`src/rtl/rbm_vote_classifier.sv`:
```
// Per-class spike vote accumulator with sequential argmax over NUM_CLASSES counters.
// Latency: count visible the cycle after its sample; done NUM_CLASSES+1 cycles after the last sample.
// Backpressure: none; out-of-order or unexpected spike_valid is dropped and flagged on sticky err.
module rbm_vote_classifier #(
    parameter int NUM_CLASSES = 10,
    parameter int CNT_W       = 8,
    parameter int ITER_W      = 8,
    parameter int CLS_W       = 4
) (
    input  logic              clock,
    input  logic              reset,
    input  logic              start,
    input  logic [ITER_W-1:0] num_iter,
    input  logic              spike_valid,
    input  logic              spike,
    input  logic [CLS_W-1:0]  spike_class,
    output logic              busy,
    output logic              done,
    output logic [CLS_W-1:0]  winner,
    output logic [CNT_W-1:0]  winner_count,
    output logic              tie,
    output logic              err,
    input  logic [CLS_W-1:0]  rd_class,
    output logic [CNT_W-1:0]  rd_count
);

    typedef enum logic [1:0] {
        IDLE  = 2'd0,
        ACCUM = 2'd1,
        SCAN  = 2'd2,
        DONE  = 2'd3
    } state_t;

    localparam logic [CLS_W-1:0] LAST_CLS = CLS_W'(NUM_CLASSES - 1);
    localparam logic [CNT_W-1:0] CNT_MAX  = '1;

    state_t state_q, state_d;

    logic [CNT_W-1:0]  cnt [NUM_CLASSES];
    logic [ITER_W-1:0] iter_cnt;
    logic [ITER_W-1:0] num_iter_q;
    logic [CLS_W-1:0]  exp_cls;
    logic [CLS_W-1:0]  scan_idx;
    logic [CNT_W-1:0]  max_val;
    logic [CLS_W-1:0]  max_idx;
    logic              tie_run;
    logic [CLS_W-1:0]  winner_q;
    logic [CNT_W-1:0]  winner_count_q;
    logic              tie_q;
    logic              err_q;

    logic              start_acc;
    logic              accept;
    logic              last_cls;
    logic [ITER_W-1:0] iter_nxt;
    logic [CNT_W-1:0]  scan_val;
    logic [CNT_W-1:0]  cand_val;
    logic [CLS_W-1:0]  cand_idx;
    logic              cand_tie;
    logic [CNT_W-1:0]  rd_count_c;

    assign start_acc = (state_q == IDLE) && start;
    assign accept    = (state_q == ACCUM) && spike_valid && (spike_class == exp_cls);
    assign last_cls  = (exp_cls == LAST_CLS);
    assign iter_nxt  = iter_cnt + ITER_W'(1);

    always_comb begin
        scan_val   = '0;
        rd_count_c = '0;
        for (int i = 0; i < NUM_CLASSES; i++) begin
            if (scan_idx == CLS_W'(i)) scan_val = cnt[i];
            if (rd_class == CLS_W'(i)) rd_count_c = cnt[i];
        end
    end

    // Strict greater-than keeps the lowest index on equal counts.
    always_comb begin
        cand_val = max_val;
        cand_idx = max_idx;
        cand_tie = tie_run;
        if (scan_idx == '0) begin
            cand_val = scan_val;
            cand_idx = scan_idx;
            cand_tie = 1'b0;
        end else if (scan_val > max_val) begin
            cand_val = scan_val;
            cand_idx = scan_idx;
            cand_tie = 1'b0;
        end else if (scan_val == max_val) begin
            cand_tie = 1'b1;
        end
    end

    always_comb begin
        state_d = state_q;
        case (state_q)
            IDLE: begin
                if (start) state_d = (num_iter == '0) ? DONE : ACCUM;
            end
            ACCUM: begin
                if (accept && last_cls && (iter_nxt == num_iter_q)) state_d = SCAN;
            end
            SCAN: begin
                if (scan_idx == LAST_CLS) state_d = DONE;
            end
            DONE: begin
                state_d = IDLE;
            end
            default: state_d = IDLE;
        endcase
    end

    always_ff @(posedge clock or posedge reset) begin
        if (reset) begin
            state_q <= IDLE;
        end else begin
            state_q <= state_d;
        end
    end

    always_ff @(posedge clock or posedge reset) begin
        if (reset) begin
            for (int i = 0; i < NUM_CLASSES; i++) cnt[i] <= '0;
            iter_cnt       <= '0;
            num_iter_q     <= '0;
            exp_cls        <= '0;
            scan_idx       <= '0;
            max_val        <= '0;
            max_idx        <= '0;
            tie_run        <= 1'b0;
            winner_q       <= '0;
            winner_count_q <= '0;
            tie_q          <= 1'b0;
            err_q          <= 1'b0;
        end else begin
            if (start_acc) begin
                for (int i = 0; i < NUM_CLASSES; i++) cnt[i] <= '0;
                iter_cnt       <= '0;
                num_iter_q     <= num_iter;
                exp_cls        <= '0;
                scan_idx       <= '0;
                winner_q       <= '0;
                winner_count_q <= '0;
                tie_q          <= (num_iter == '0);
                err_q          <= 1'b0;
            end else if (spike_valid && !accept) begin
                err_q <= 1'b1;
            end

            if (accept) begin
                for (int i = 0; i < NUM_CLASSES; i++) begin
                    if ((exp_cls == CLS_W'(i)) && (cnt[i] != CNT_MAX)) begin
                        cnt[i] <= cnt[i] + CNT_W'(spike);
                    end
                end
                if (last_cls) begin
                    exp_cls  <= '0;
                    iter_cnt <= iter_nxt;
                end else begin
                    exp_cls <= exp_cls + CLS_W'(1);
                end
            end

            if (state_q == SCAN) begin
                max_val <= cand_val;
                max_idx <= cand_idx;
                tie_run <= cand_tie;
                if (scan_idx == LAST_CLS) begin
                    scan_idx       <= '0;
                    winner_q       <= cand_idx;
                    winner_count_q <= cand_val;
                    tie_q          <= cand_tie;
                end else begin
                    scan_idx <= scan_idx + CLS_W'(1);
                end
            end
        end
    end

    assign busy         = (state_q == ACCUM) || (state_q == SCAN);
    assign done         = (state_q == DONE);
    assign winner       = winner_q;
    assign winner_count = winner_count_q;
    assign tie          = tie_q;
    assign err          = err_q;
    assign rd_count     = rd_count_c;

endmodule

```
`config.mk`:
```
export PLATFORM = ihp-sg13g2
export DESIGN_NAME = rbm_vote_classifier
export DESIGN_NICKNAME = d
export VERILOG_FILES = /design/src/rtl/rbm_vote_classifier.sv
export SDC_FILE = /design/constraint.sdc
export NUM_CORES = 1
export LEC_CHECK = 0
export ABC_AREA = 1
export BUFFER_PORTS_ARGS = -buffer_cell sg13g2_buf_2
export CORE_MARGIN = 18
export CORE_UTILIZATION = 33
export CTS_CLUSTER_SIZE = 6
export DETAILED_ROUTE_END_ITERATION = 16
export HOLD_SLACK_MARGIN = 0.08
export PLACE_DENSITY = 0.6
export SYNTH_ARGS = -nofsm -noshare
export SYNTH_HDL_FRONTEND = slang
export SYNTH_SLANG_ARGS = --single-unit
```
`constraint.sdc`:
```
create_clock -name clock -period 3.5 [get_ports clock]
set_input_delay 0.7 -clock clock [delete_from_list [all_inputs] [get_ports clock]]
set_output_delay 0.7 -clock clock [all_outputs]
set_load 0.005 [all_outputs]
```
==> results of run 1 <==
-- per-stage QoR --
stage | setup WS, ns | instances | hold slack, ns | utilization
after global placement | 1.00 | 1191 | 0.282 | 0.341
after detailed placement | 0.941 | 1191 | 0.280 | 0.341
after floorplan | 0.320 | 1128 | 0.268 | -
final | 1.09 | 1245 | 0.288 | 0.375
after CTS | 1.13 | 1245 | 0.289 | 0.375
after global routing | 0.874 | 1245 | 0.313 | 0.375
-- cell type report --
cell class | instances | area, sq um | area share
sequential | 133 | 6520 | 0.386
clock inverter | 5 | 27.2 | 0.00161
multi-input combinational | 793 | 7090 | 0.420
clock buffer | 49 | 1500 | 0.0891
inverter | 165 | 943 | 0.0559
timing repair buffer | 100 | 806 | 0.0477
-- worst max-delay path, delay by kind of cell, from the launching register on --
family        cells  cell delay (ns)
buf+inv           3             0.52
flops             1             0.24
simple gates     14             1.54
-- cells by family (layout without fill, tap and decap cells) --
kind of cell,after synthesis,in the layout,synth area share
DFF,133,133,0.435
and+or+nand+nor,614,614,0.349
xor gates and xnor gates,20,20,0.0194
buffers and inverters,202,319,0.0928
AOI/OAI and AO/OA,159,159,0.104
-- how the worst max path moves through the flow --
stage / endpoint / slack [ns]
after global routing: tie / 0.87
after floorplan: cnt[0] / 0.32
after global placement: cnt[46] / 1.00
after detailed placement: cnt[46] / 0.94
final: tie / 1.09
after CTS: rd_count[7] / 1.13
-- cells in the final DEF (no fill, tap or decap), types with 14 or more instances in the layout --
cell type | Yosys | final
inv_1 | 154 | 159
nand2_1 | 233 | 233
buf_2 | 3 | 44
o21ai_1 | 57 | 57
nand3_1 | 86 | 86
nor2_2 | 22 | 22
buf_1 | 20 | 56
a22oi_1 | 19 | 19
nand4_1 | 22 | 22
nor4_1 | 15 | 15
a21oi_1 | 67 | 67
buf_16 | 0 | 16
nor2_1 | 116 | 116
nor2b_1 | 14 | 14
nand2_2 | 27 | 27
dfrbpq_1 | 133 | 133
buf_8 | 8 | 33
nor3_1 | 35 | 35
-- per-layer routing --
metal   GRT usage  part of all wire
Metal5          0            0.0015
Metal4    0.00513             0.059
Metal3      0.142              0.51
Metal2      0.164              0.43
-- report_power, final --
group	internal, mW	switching [mW]
registers	2.28	0.0843
logic	0.326	0.662
clock network	1.36	0.560
-- state kept, by name, indices dropped and copies added (netlist names), 4 cells and up --
name	count
winner_count	8
max_val	8
cnt	80
num_iter_q	8
max_idx	4
exp_cls	4
winner	4
scan_idx	4
iter_cnt	8
==> run metrics, run 1 <==
outcome complete, but fails checks; failing checks fanout limit; reg-to-reg startpoint scan_idx[2]; DR iter-0 viols 454; routed len/inst 28.5 microns; initial antenna violation count 0; syn nets 1,149; wl on Metal2 15,200 microns; largest net degree at the start of global routing 17; total power 5.27 mW; Setup violations, final 0; Metal4 WL 2090 microns; number of remaining DRC errors 0; Worst R2R Path Depth 17; # nets final 1,263; Post-CTS Setup Bufs 0; Placer Congestion 0.527; Via Count 7,873; DRT Wirelength 35,500 microns; I/O pins 45; flops & latches, synth 133; sequential area share after synthesis 0.435; max-fanout violation count 1; synthesized instance count 1,128; Post-DP Area 0.0153 sq mm; first-pass GRT wire length 54,500 microns; Final Hold Fails 0; Ys Warns 1; Crit path largest cell delay 0.25 ns; CP required 3.75 ns; die height 249 microns; Min-Delay Startpoint err; Tapcells 0; CORE AREA 0.0450 sq mm; Final Skew 0.0161 ns; CTS Root Cell buf_8; num rows 56; post-route cell area 0.0169 sq mm; Port-buffer cells 44; Hold Crit Depth 2; slowest CP cell nor4_1; vias in the first global route 7,984; CP max FO 8; WL Metal3 18,100 microns; Distinct cells, synth 35; fillcell total 2,937; cts repair resizes 0; Tmin final 2.41 ns; pins over their slew limit 0; commonest cells in the synthesized netlist nand2_1 (233), inv_1 (154), dfrbpq_1 (133); Max Freq 0.414 GHz; Cell Chain, Critical Path nor2_2 -> buf_1 -> buf_1 -> nand2_1 -> nor2_1 -> nor4_1 -> nand2_2 -> nand2_1 -> nand2_1 -> nor2b_1 -> nor2_1 -> nand2_2 -> nand2_2 -> buf_1 -> nand3_1 -> nand2b_1 -> nand3_1; dominant cell type by area after synthesis dfrbpq_1; most numerous cell in the Yosys netlist nand2_1; n_diodes 0; peak supply drop 8790 uV; critical path class register to register; worst path arrival time 2.67 ns; relative slew slack 0.861; Starting Density 0.333; H-tree depth 5; synthesized area per cell 13.3 sq um; largest cells by area after synthesis dfrbpq_1 (43%), nand2_1 (11%), nor2_1 (5.6%); CTS sink count 133; post-route ant nets 0; Worst Hold End err; mapped cell area 0.0150 sq mm; mean number of vias per cell 6.32; share of the synthesized area in the top cell type 0.435; Hold WC Path Type register to register; Total GRT Usage 0.0771; CTS max path bufs 3; Worst R2R End tie; Tcrit/Tclk final 0.690; Post-DP HPWL 27,900 microns; die area 0.0621 sq mm; startpoint types register; clock-pin slew on the worst setup and hold paths 0.03 ns; Most used DFF post-synth dfrbpq_1; drt pass-1 iters 5; cts bufs inserted 49; Synth-to-Final Area Change 12.6%; Crit. End Element register; Fin Setup TNS 0 ns; Hold Buf Count CTS 0; static leakage 1830 nW; Reg2Reg Setup Slack 1.09 ns; worst skew pair latency 0.38 ns; RSZ-0062 raised after global routing false; power per standard cell area 312 mW/mm^2; gr ovfl total 0; layout cell share with drive strength beyond 1 0.138; Max-Cap Viols 0; Die Width 249 microns; Worst Tran Pin Value 0.348 ns; CTS tree done; Crit. Startpoint scan_idx[2]
No activity file was read; power rests on OpenSTA's default activity.
==> run 2, diff against run 1 <==
--- a/config.mk
+++ b/config.mk
@@ -12,7 +12,7 @@
 export CTS_CLUSTER_SIZE = 6
 export DETAILED_ROUTE_END_ITERATION = 16
 export HOLD_SLACK_MARGIN = 0.08
-export PLACE_DENSITY = 0.6
+export PLACE_DENSITY = 0.62
 export SYNTH_ARGS = -nofsm -noshare
 export SYNTH_HDL_FRONTEND = slang
 export SYNTH_SLANG_ARGS = --single-unit
==> constraint.sdc (replaced) <==
create_clock -name clock -period 2.2 [get_ports clock]
set_input_delay 0.44 -clock clock [delete_from_list [all_inputs] [get_ports clock]]
set_output_delay 0.44 -clock clock [all_outputs]
set_load 0.005 [all_outputs]
==> run 2 against run 1 <==
Compared with the run above:
- the run still ends with fanout limit unresolved
- clock power up 60%
- routed wire length up 3.2%
- fmax up 19%
- cell count up 2.0%
- global-route usage up 0.23 points
- worst hold slack worse by 0.025 ns
- first-iteration DRC count up 33%
- combinational power up 69%
- critical path type unchanged
- largest cell class unchanged
- highest routed layer unchanged
==> run metrics, run 2 (synthesis results as in run 1) <==
outcome complete, but fails checks; failing checks fanout limit; Tapcells 0; I/O pins 45; drt pass-1 iters 5; Max Freq 0.492 GHz; worst skew pair latency 0.37 ns; worst path arrival time 2.28 ns; CP required 2.45 ns; CTS max path bufs 3; DRT Wirelength 36,600 microns; critical path class register to register; Crit. End Element register; cts bufs inserted 49; first-pass GRT wire length 55,900 microns; Via Count 8,130; RSZ-0062 raised after global routing false; num rows 56; CP max FO 7; Top reg by flops cnt; Synth-to-Final Area Change 14.1%; Hold WC Path Type input port to register; Tcrit/Tclk final 0.924; post-route setup slack 0.167 ns; Worst Tran Pin Value 0.405 ns; CTS Root Cell buf_8; CORE AREA 0.0450 sq mm; commonest cells after routing, fill and taps aside nand2_1 (233), inv_1 (158), dfrbpq_1 (132), nor2_1 (114), nand3_1 (86); CTS tree done; Final Skew 0.00830 ns; CTS sink count 133; most common cell after layout, fill and taps aside nand2_1; vias in the first global route 8,009; DR iter-0 viols 605; pins over their slew limit 0; peak supply drop 14,500 uV; die height 249 microns; Min-Delay Startpoint num_iter[3]; largest net degree at the start of global routing 17; post-route ant nets 0; mean number of vias per cell 6.40; max reg flops 80; Die Width 249 microns; Total GRT Usage 0.0793; Placer Congestion 0.512; routed len/inst 28.8 microns; startpoint types register; Tmin final 2.03 ns; Crit. Startpoint scan_idx[2]; most used routing layer Metal2; relative slew slack 0.839; Port-buffer cells 44; Metal4 Usage GRT 0.00422; n_diodes 0; Metal2 Resource Use GR 0.177; clock-pin slew on the worst setup and hold paths 0.02 ns; power per standard cell area 497 mW/mm^2; Final Hold Fails 0; initial antenna violation count 0; reg-to-reg startpoint scan_idx[2]; die area 0.0621 sq mm; Starting Density 0.333; static leakage 1810 nW; Place WS 0.0612 ns; Max-Cap Viols 0; # nets final 1,288; number of remaining DRC errors 0; Fin Setup TNS 0 ns; Metal3 Usage GRT 0.140; Post-DP HPWL 29,000 microns; Final Core Density 0.380; H-tree depth 5; Setup violations, final 0; layout cell share with drive strength beyond 1 0.146; max-fanout violation count 1; gr ovfl total 0
run 2: what timing repair did:
item,4_1_cts,5_1_grt
resized for setup,0,4
hold buffers,0,0
setup buffers,0,8
setup endpoints to repair,0,23
run 2: worst paths after layout:
| kind | endpoint | slack, ns | cells past startpoint |
|---|---|---|---|
| min in group asynchronous | max_idx[1] | 0.51 | 3 |
| hold reg to reg | winner_count[1] | 0.29 | 2 |
| setup / recovery | max_val[6] | 0.17 | 21 |
| hold / removal | num_iter_q[3] | 0.26 | 3 |
| setup reg to reg | max_val[6] | 0.17 | 21 |
| max in group asynchronous | winner_count[1] | 1.23 | 5 |
run 2: worst max-delay path: stages, from the launching register on:
cell and delay (ns):
dfrbpq_1 0.26, nor2_2 0.12, buf_2 0.13, buf_1 0.10, nand3_1 0.06, nand2_1 0.08, nor3_2 0.13, nand2_1 0.13
nand2_1 0.05, nand2_1 0.06, nor2_1 0.06, nand2_1 0.09, nand3_1 0.07, nand2_2 0.05, nand2_2 0.04, nand2_2 0.09
buf_8 0.11, nand2_1 0.04, nand3_1 0.09, nand2_2 0.07, nand2_1 0.05, nand2_1 0.04
run 2: final cells by class:
| cell class | instances | area (sq um) |
|---|---|---|
| Inverter | 165 | 945 |
| Sequential cell | 133 | 6520 |
| Timing Repair Buffer | 125 | 1020 |
| Clock inverter | 5 | 27.2 |
| Clock buffer | 49 | 1500 |
| Fill cell | 2937 | 27900 |
| Multi-Input combinational cell | 793 | 7090 |
run 2: where the power goes:
group          switching (mW)  internal [mW]
clock                   0.905           2.16
combinational            1.08          0.591
sequential              0.137           3.62
run 2: stage by stage:
step / cells / cell area, sq um / total power, mW / hold slack (ns)
2_1_floorplan: 1128 / 15000 / 5.04 / 0.268
3_3_place_gp: 1208 / 15500 / 5.38 / 0.277
3_5_place_dp: 1208 / 15500 / 5.40 / 0.283
4_1_cts: 1262 / 17000 / 8.47 / 0.226
5_1_grt: 1270 / 17100 / 8.87 / 0.229
6_report: 1270 / 17100 / 8.50 / 0.263
run 2: routing by layer:
layer	vias up	wire, microns
Metal1	4057	-
Metal5	-	96
Metal2	3794	16300
Metal3	273	18000
Metal4	6	2280
==> run 3, diff against run 2 <==
==> constraint.sdc (replaced) <==
create_clock -name clock -period 2.2 [get_ports clock]
set_input_delay 0 -clock clock [delete_from_list [all_inputs] [get_ports clock]]
set_output_delay 0 -clock clock [all_outputs]
set_load 0.005 [all_outputs]
==> run 3 against run 2 <==
Compared with the run above:
- the run still ends with fanout limit unresolved
- total power is 0.19% higher
- cell count rose by 1.8%
- clock skew rose by 0.0023 ns
- global-route usage about the same
- first-iteration DRC count shrank 31%
- clock power barely moved
- die area unchanged
- critical path type unchanged
- largest power group unchanged
==> run metrics, run 3 (synthesis results as in run 1) <==
cts bufs inserted 49; CTS sink count 133; largest net degree at the start of global routing 17; vias in the first global route 8,258; power per standard cell area 490 mW/mm^2; Max-Cap Viols 0; Top reg by flops cnt; CORE AREA 0.0450 sq mm; commonest cells after routing, fill and taps aside nand2_1 (233), inv_1 (158), dfrbpq_1 (131), nor2_1 (114), nand3_1 (86); DR iter-0 viols 420; Tmin final 2.01 ns; Worst R2R Path Depth 21; post-route setup slack 0.186 ns; Min-Delay Startpoint spike_class[1]; Tapcells 0; I/O pins 45; slowest CP cell dfrbpq_2; DRT Wirelength 36,500 microns; peak supply drop 48,400 uV; Cell Chain, Critical Path inv_4 -> nor2_2 -> buf_2 -> buf_1 -> nand3_1 -> nand2_1 -> nor2_2 -> nand2_1 -> nand2_1 -> nand2_1 -> nor2_1 -> nand2_1 -> nand3_1 -> nand2_2 -> nand2_2 -> nand2_2 -> buf_4 -> inv_8 -> a21oi_2 -> nand3b_1 -> nand2_1; CP required 2.45 ns; drt pass-1 iters 5; CTS Root Cell buf_8; Post-DP HPWL 29,300 microns; die area 0.0621 sq mm; worst path arrival time 2.26 ns; Tcrit/Tclk final 0.916; initial antenna violation count 0; CTS max path bufs 3; Max Freq 0.496 GHz; n_diodes 0; failing checks fanout limit; top layer in use Metal5; first-pass GRT wire length 56,200 microns; Place WS 0.112 ns; max-fanout violation count 1; Crit path largest cell delay 0.23 ns; worst skew pair latency 0.37 ns; routed len/inst 28.2 microns; Metal4 WL 2180 microns; Setup violations, final 0; gr ovfl total 0; Hold WC Path Type input port to register; Crit. Startpoint scan_idx[0]; H-tree depth 5; max reg flops 80; Synth-to-Final Area Change 16.0%; clock-pin slew on the worst setup and hold paths 0.02 ns; Via Count 8,178; wl on Metal2 16,100 microns; num rows 56; mean number of vias per cell 6.32; Worst Tran Pin Value 0.372 ns; static leakage 1810 nW; post-route ant nets 0; RSZ-0062 raised after global routing false; Final Hold Fails 0; Starting Density 0.333; most common cell after layout, fill and taps aside nand2_1; Fin Setup TNS 0 ns; relative slew slack 0.851; CTS tree done; Reg2Reg Setup Slack 0.19 ns; reg-to-reg startpoint scan_idx[0]; Die Width 249 microns; critical path class register to register; number of remaining DRC errors 0; Port-buffer cells 44; Total GRT Usage 0.0795; Crit. End Element register; Worst path most repeated cell nand2_1; WL Metal3 18,000 microns; Final Skew 0.0106 ns; layout cell share with drive strength beyond 1 0.142; outcome complete, but fails checks; CP max FO 8; pins over their slew limit 0; startpoint types register; # nets final 1,311; Placer Congestion 0.597; Hold Crit Depth 7; die height 249 microns
## run 3: changes by cell type in the layout (fill, tap and decap cells not counted), sizes merged
cell / previous run / this run
buf: 174 / 184
dlygate4sd3: 0 / 13
## run 3: cell type report
cell class / count / area, sq um
clock buffers: 49 / 1500
clock inverters: 5 / 27.2
fillers: 2889 / 27600
inverters: 165 / 945
multi-input cells: 793 / 7090
flip-flops and latches: 133 / 6520
repair buffers: 148 / 1300
## run 3: what timing repair did
action                                 in CTS  in global routing
setup buffers                               0                 10
resized for setup                           0                  8
hold buffers                               13                  0
endpoints found under the hold margin      41                  0
setup endpoints to repair                   0                 23
## run 3: worst paths after layout
kind | endpoint
worst max-delay path | winner[1]
worst min-delay path | cnt[8]
worst max register to register | winner[1]
worst min register to register | iter_cnt[3]
max in group asynchronous | winner[1]
min in group asynchronous | cnt[47]
## run 3: metal layers
metal | vias to the layer above | GRT usage
Metal5 | - | 0.00101
Metal4 | 9 | 0.00569
Metal3 | 270 | 0.140
Metal2 | 3797 | 0.175
Metal1 | 4102 | -
## run 3: power breakdown
part | internal [mW] | total (mW) | switching [mW]
registers | 3.62 | 3.76 | 0.133
logic | 0.615 | 1.70 | 1.09
clock network | 2.16 | 3.06 | 0.898
## run 3: worst max-delay path, delay by kind of cell, from the launching register on
family | cells | cell delay, ns
buffers and inverters | 5 | 0.47
DFF | 1 | 0.23
and+or+nand+nor | 15 | 1.11
AOI/OAI and AO/OA | 1 | 0.08
## run 3: per-stage QoR
stage | power, mW | std cells | instance area, sq um | utilization | hold slack, ns
after floorplan | 5.04 | 1128 | 15000 | - | 0.122
after global placement | 5.36 | 1216 | 15500 | 0.345 | 0.196
after detailed placement | 5.37 | 1216 | 15500 | 0.345 | 0.197
after CTS | 8.46 | 1283 | 17300 | 0.384 | 0.0924
after global routing | 8.90 | 1293 | 17400 | 0.386 | 0.131
final | 8.52 | 1293 | 17400 | 0.386 | 0.115
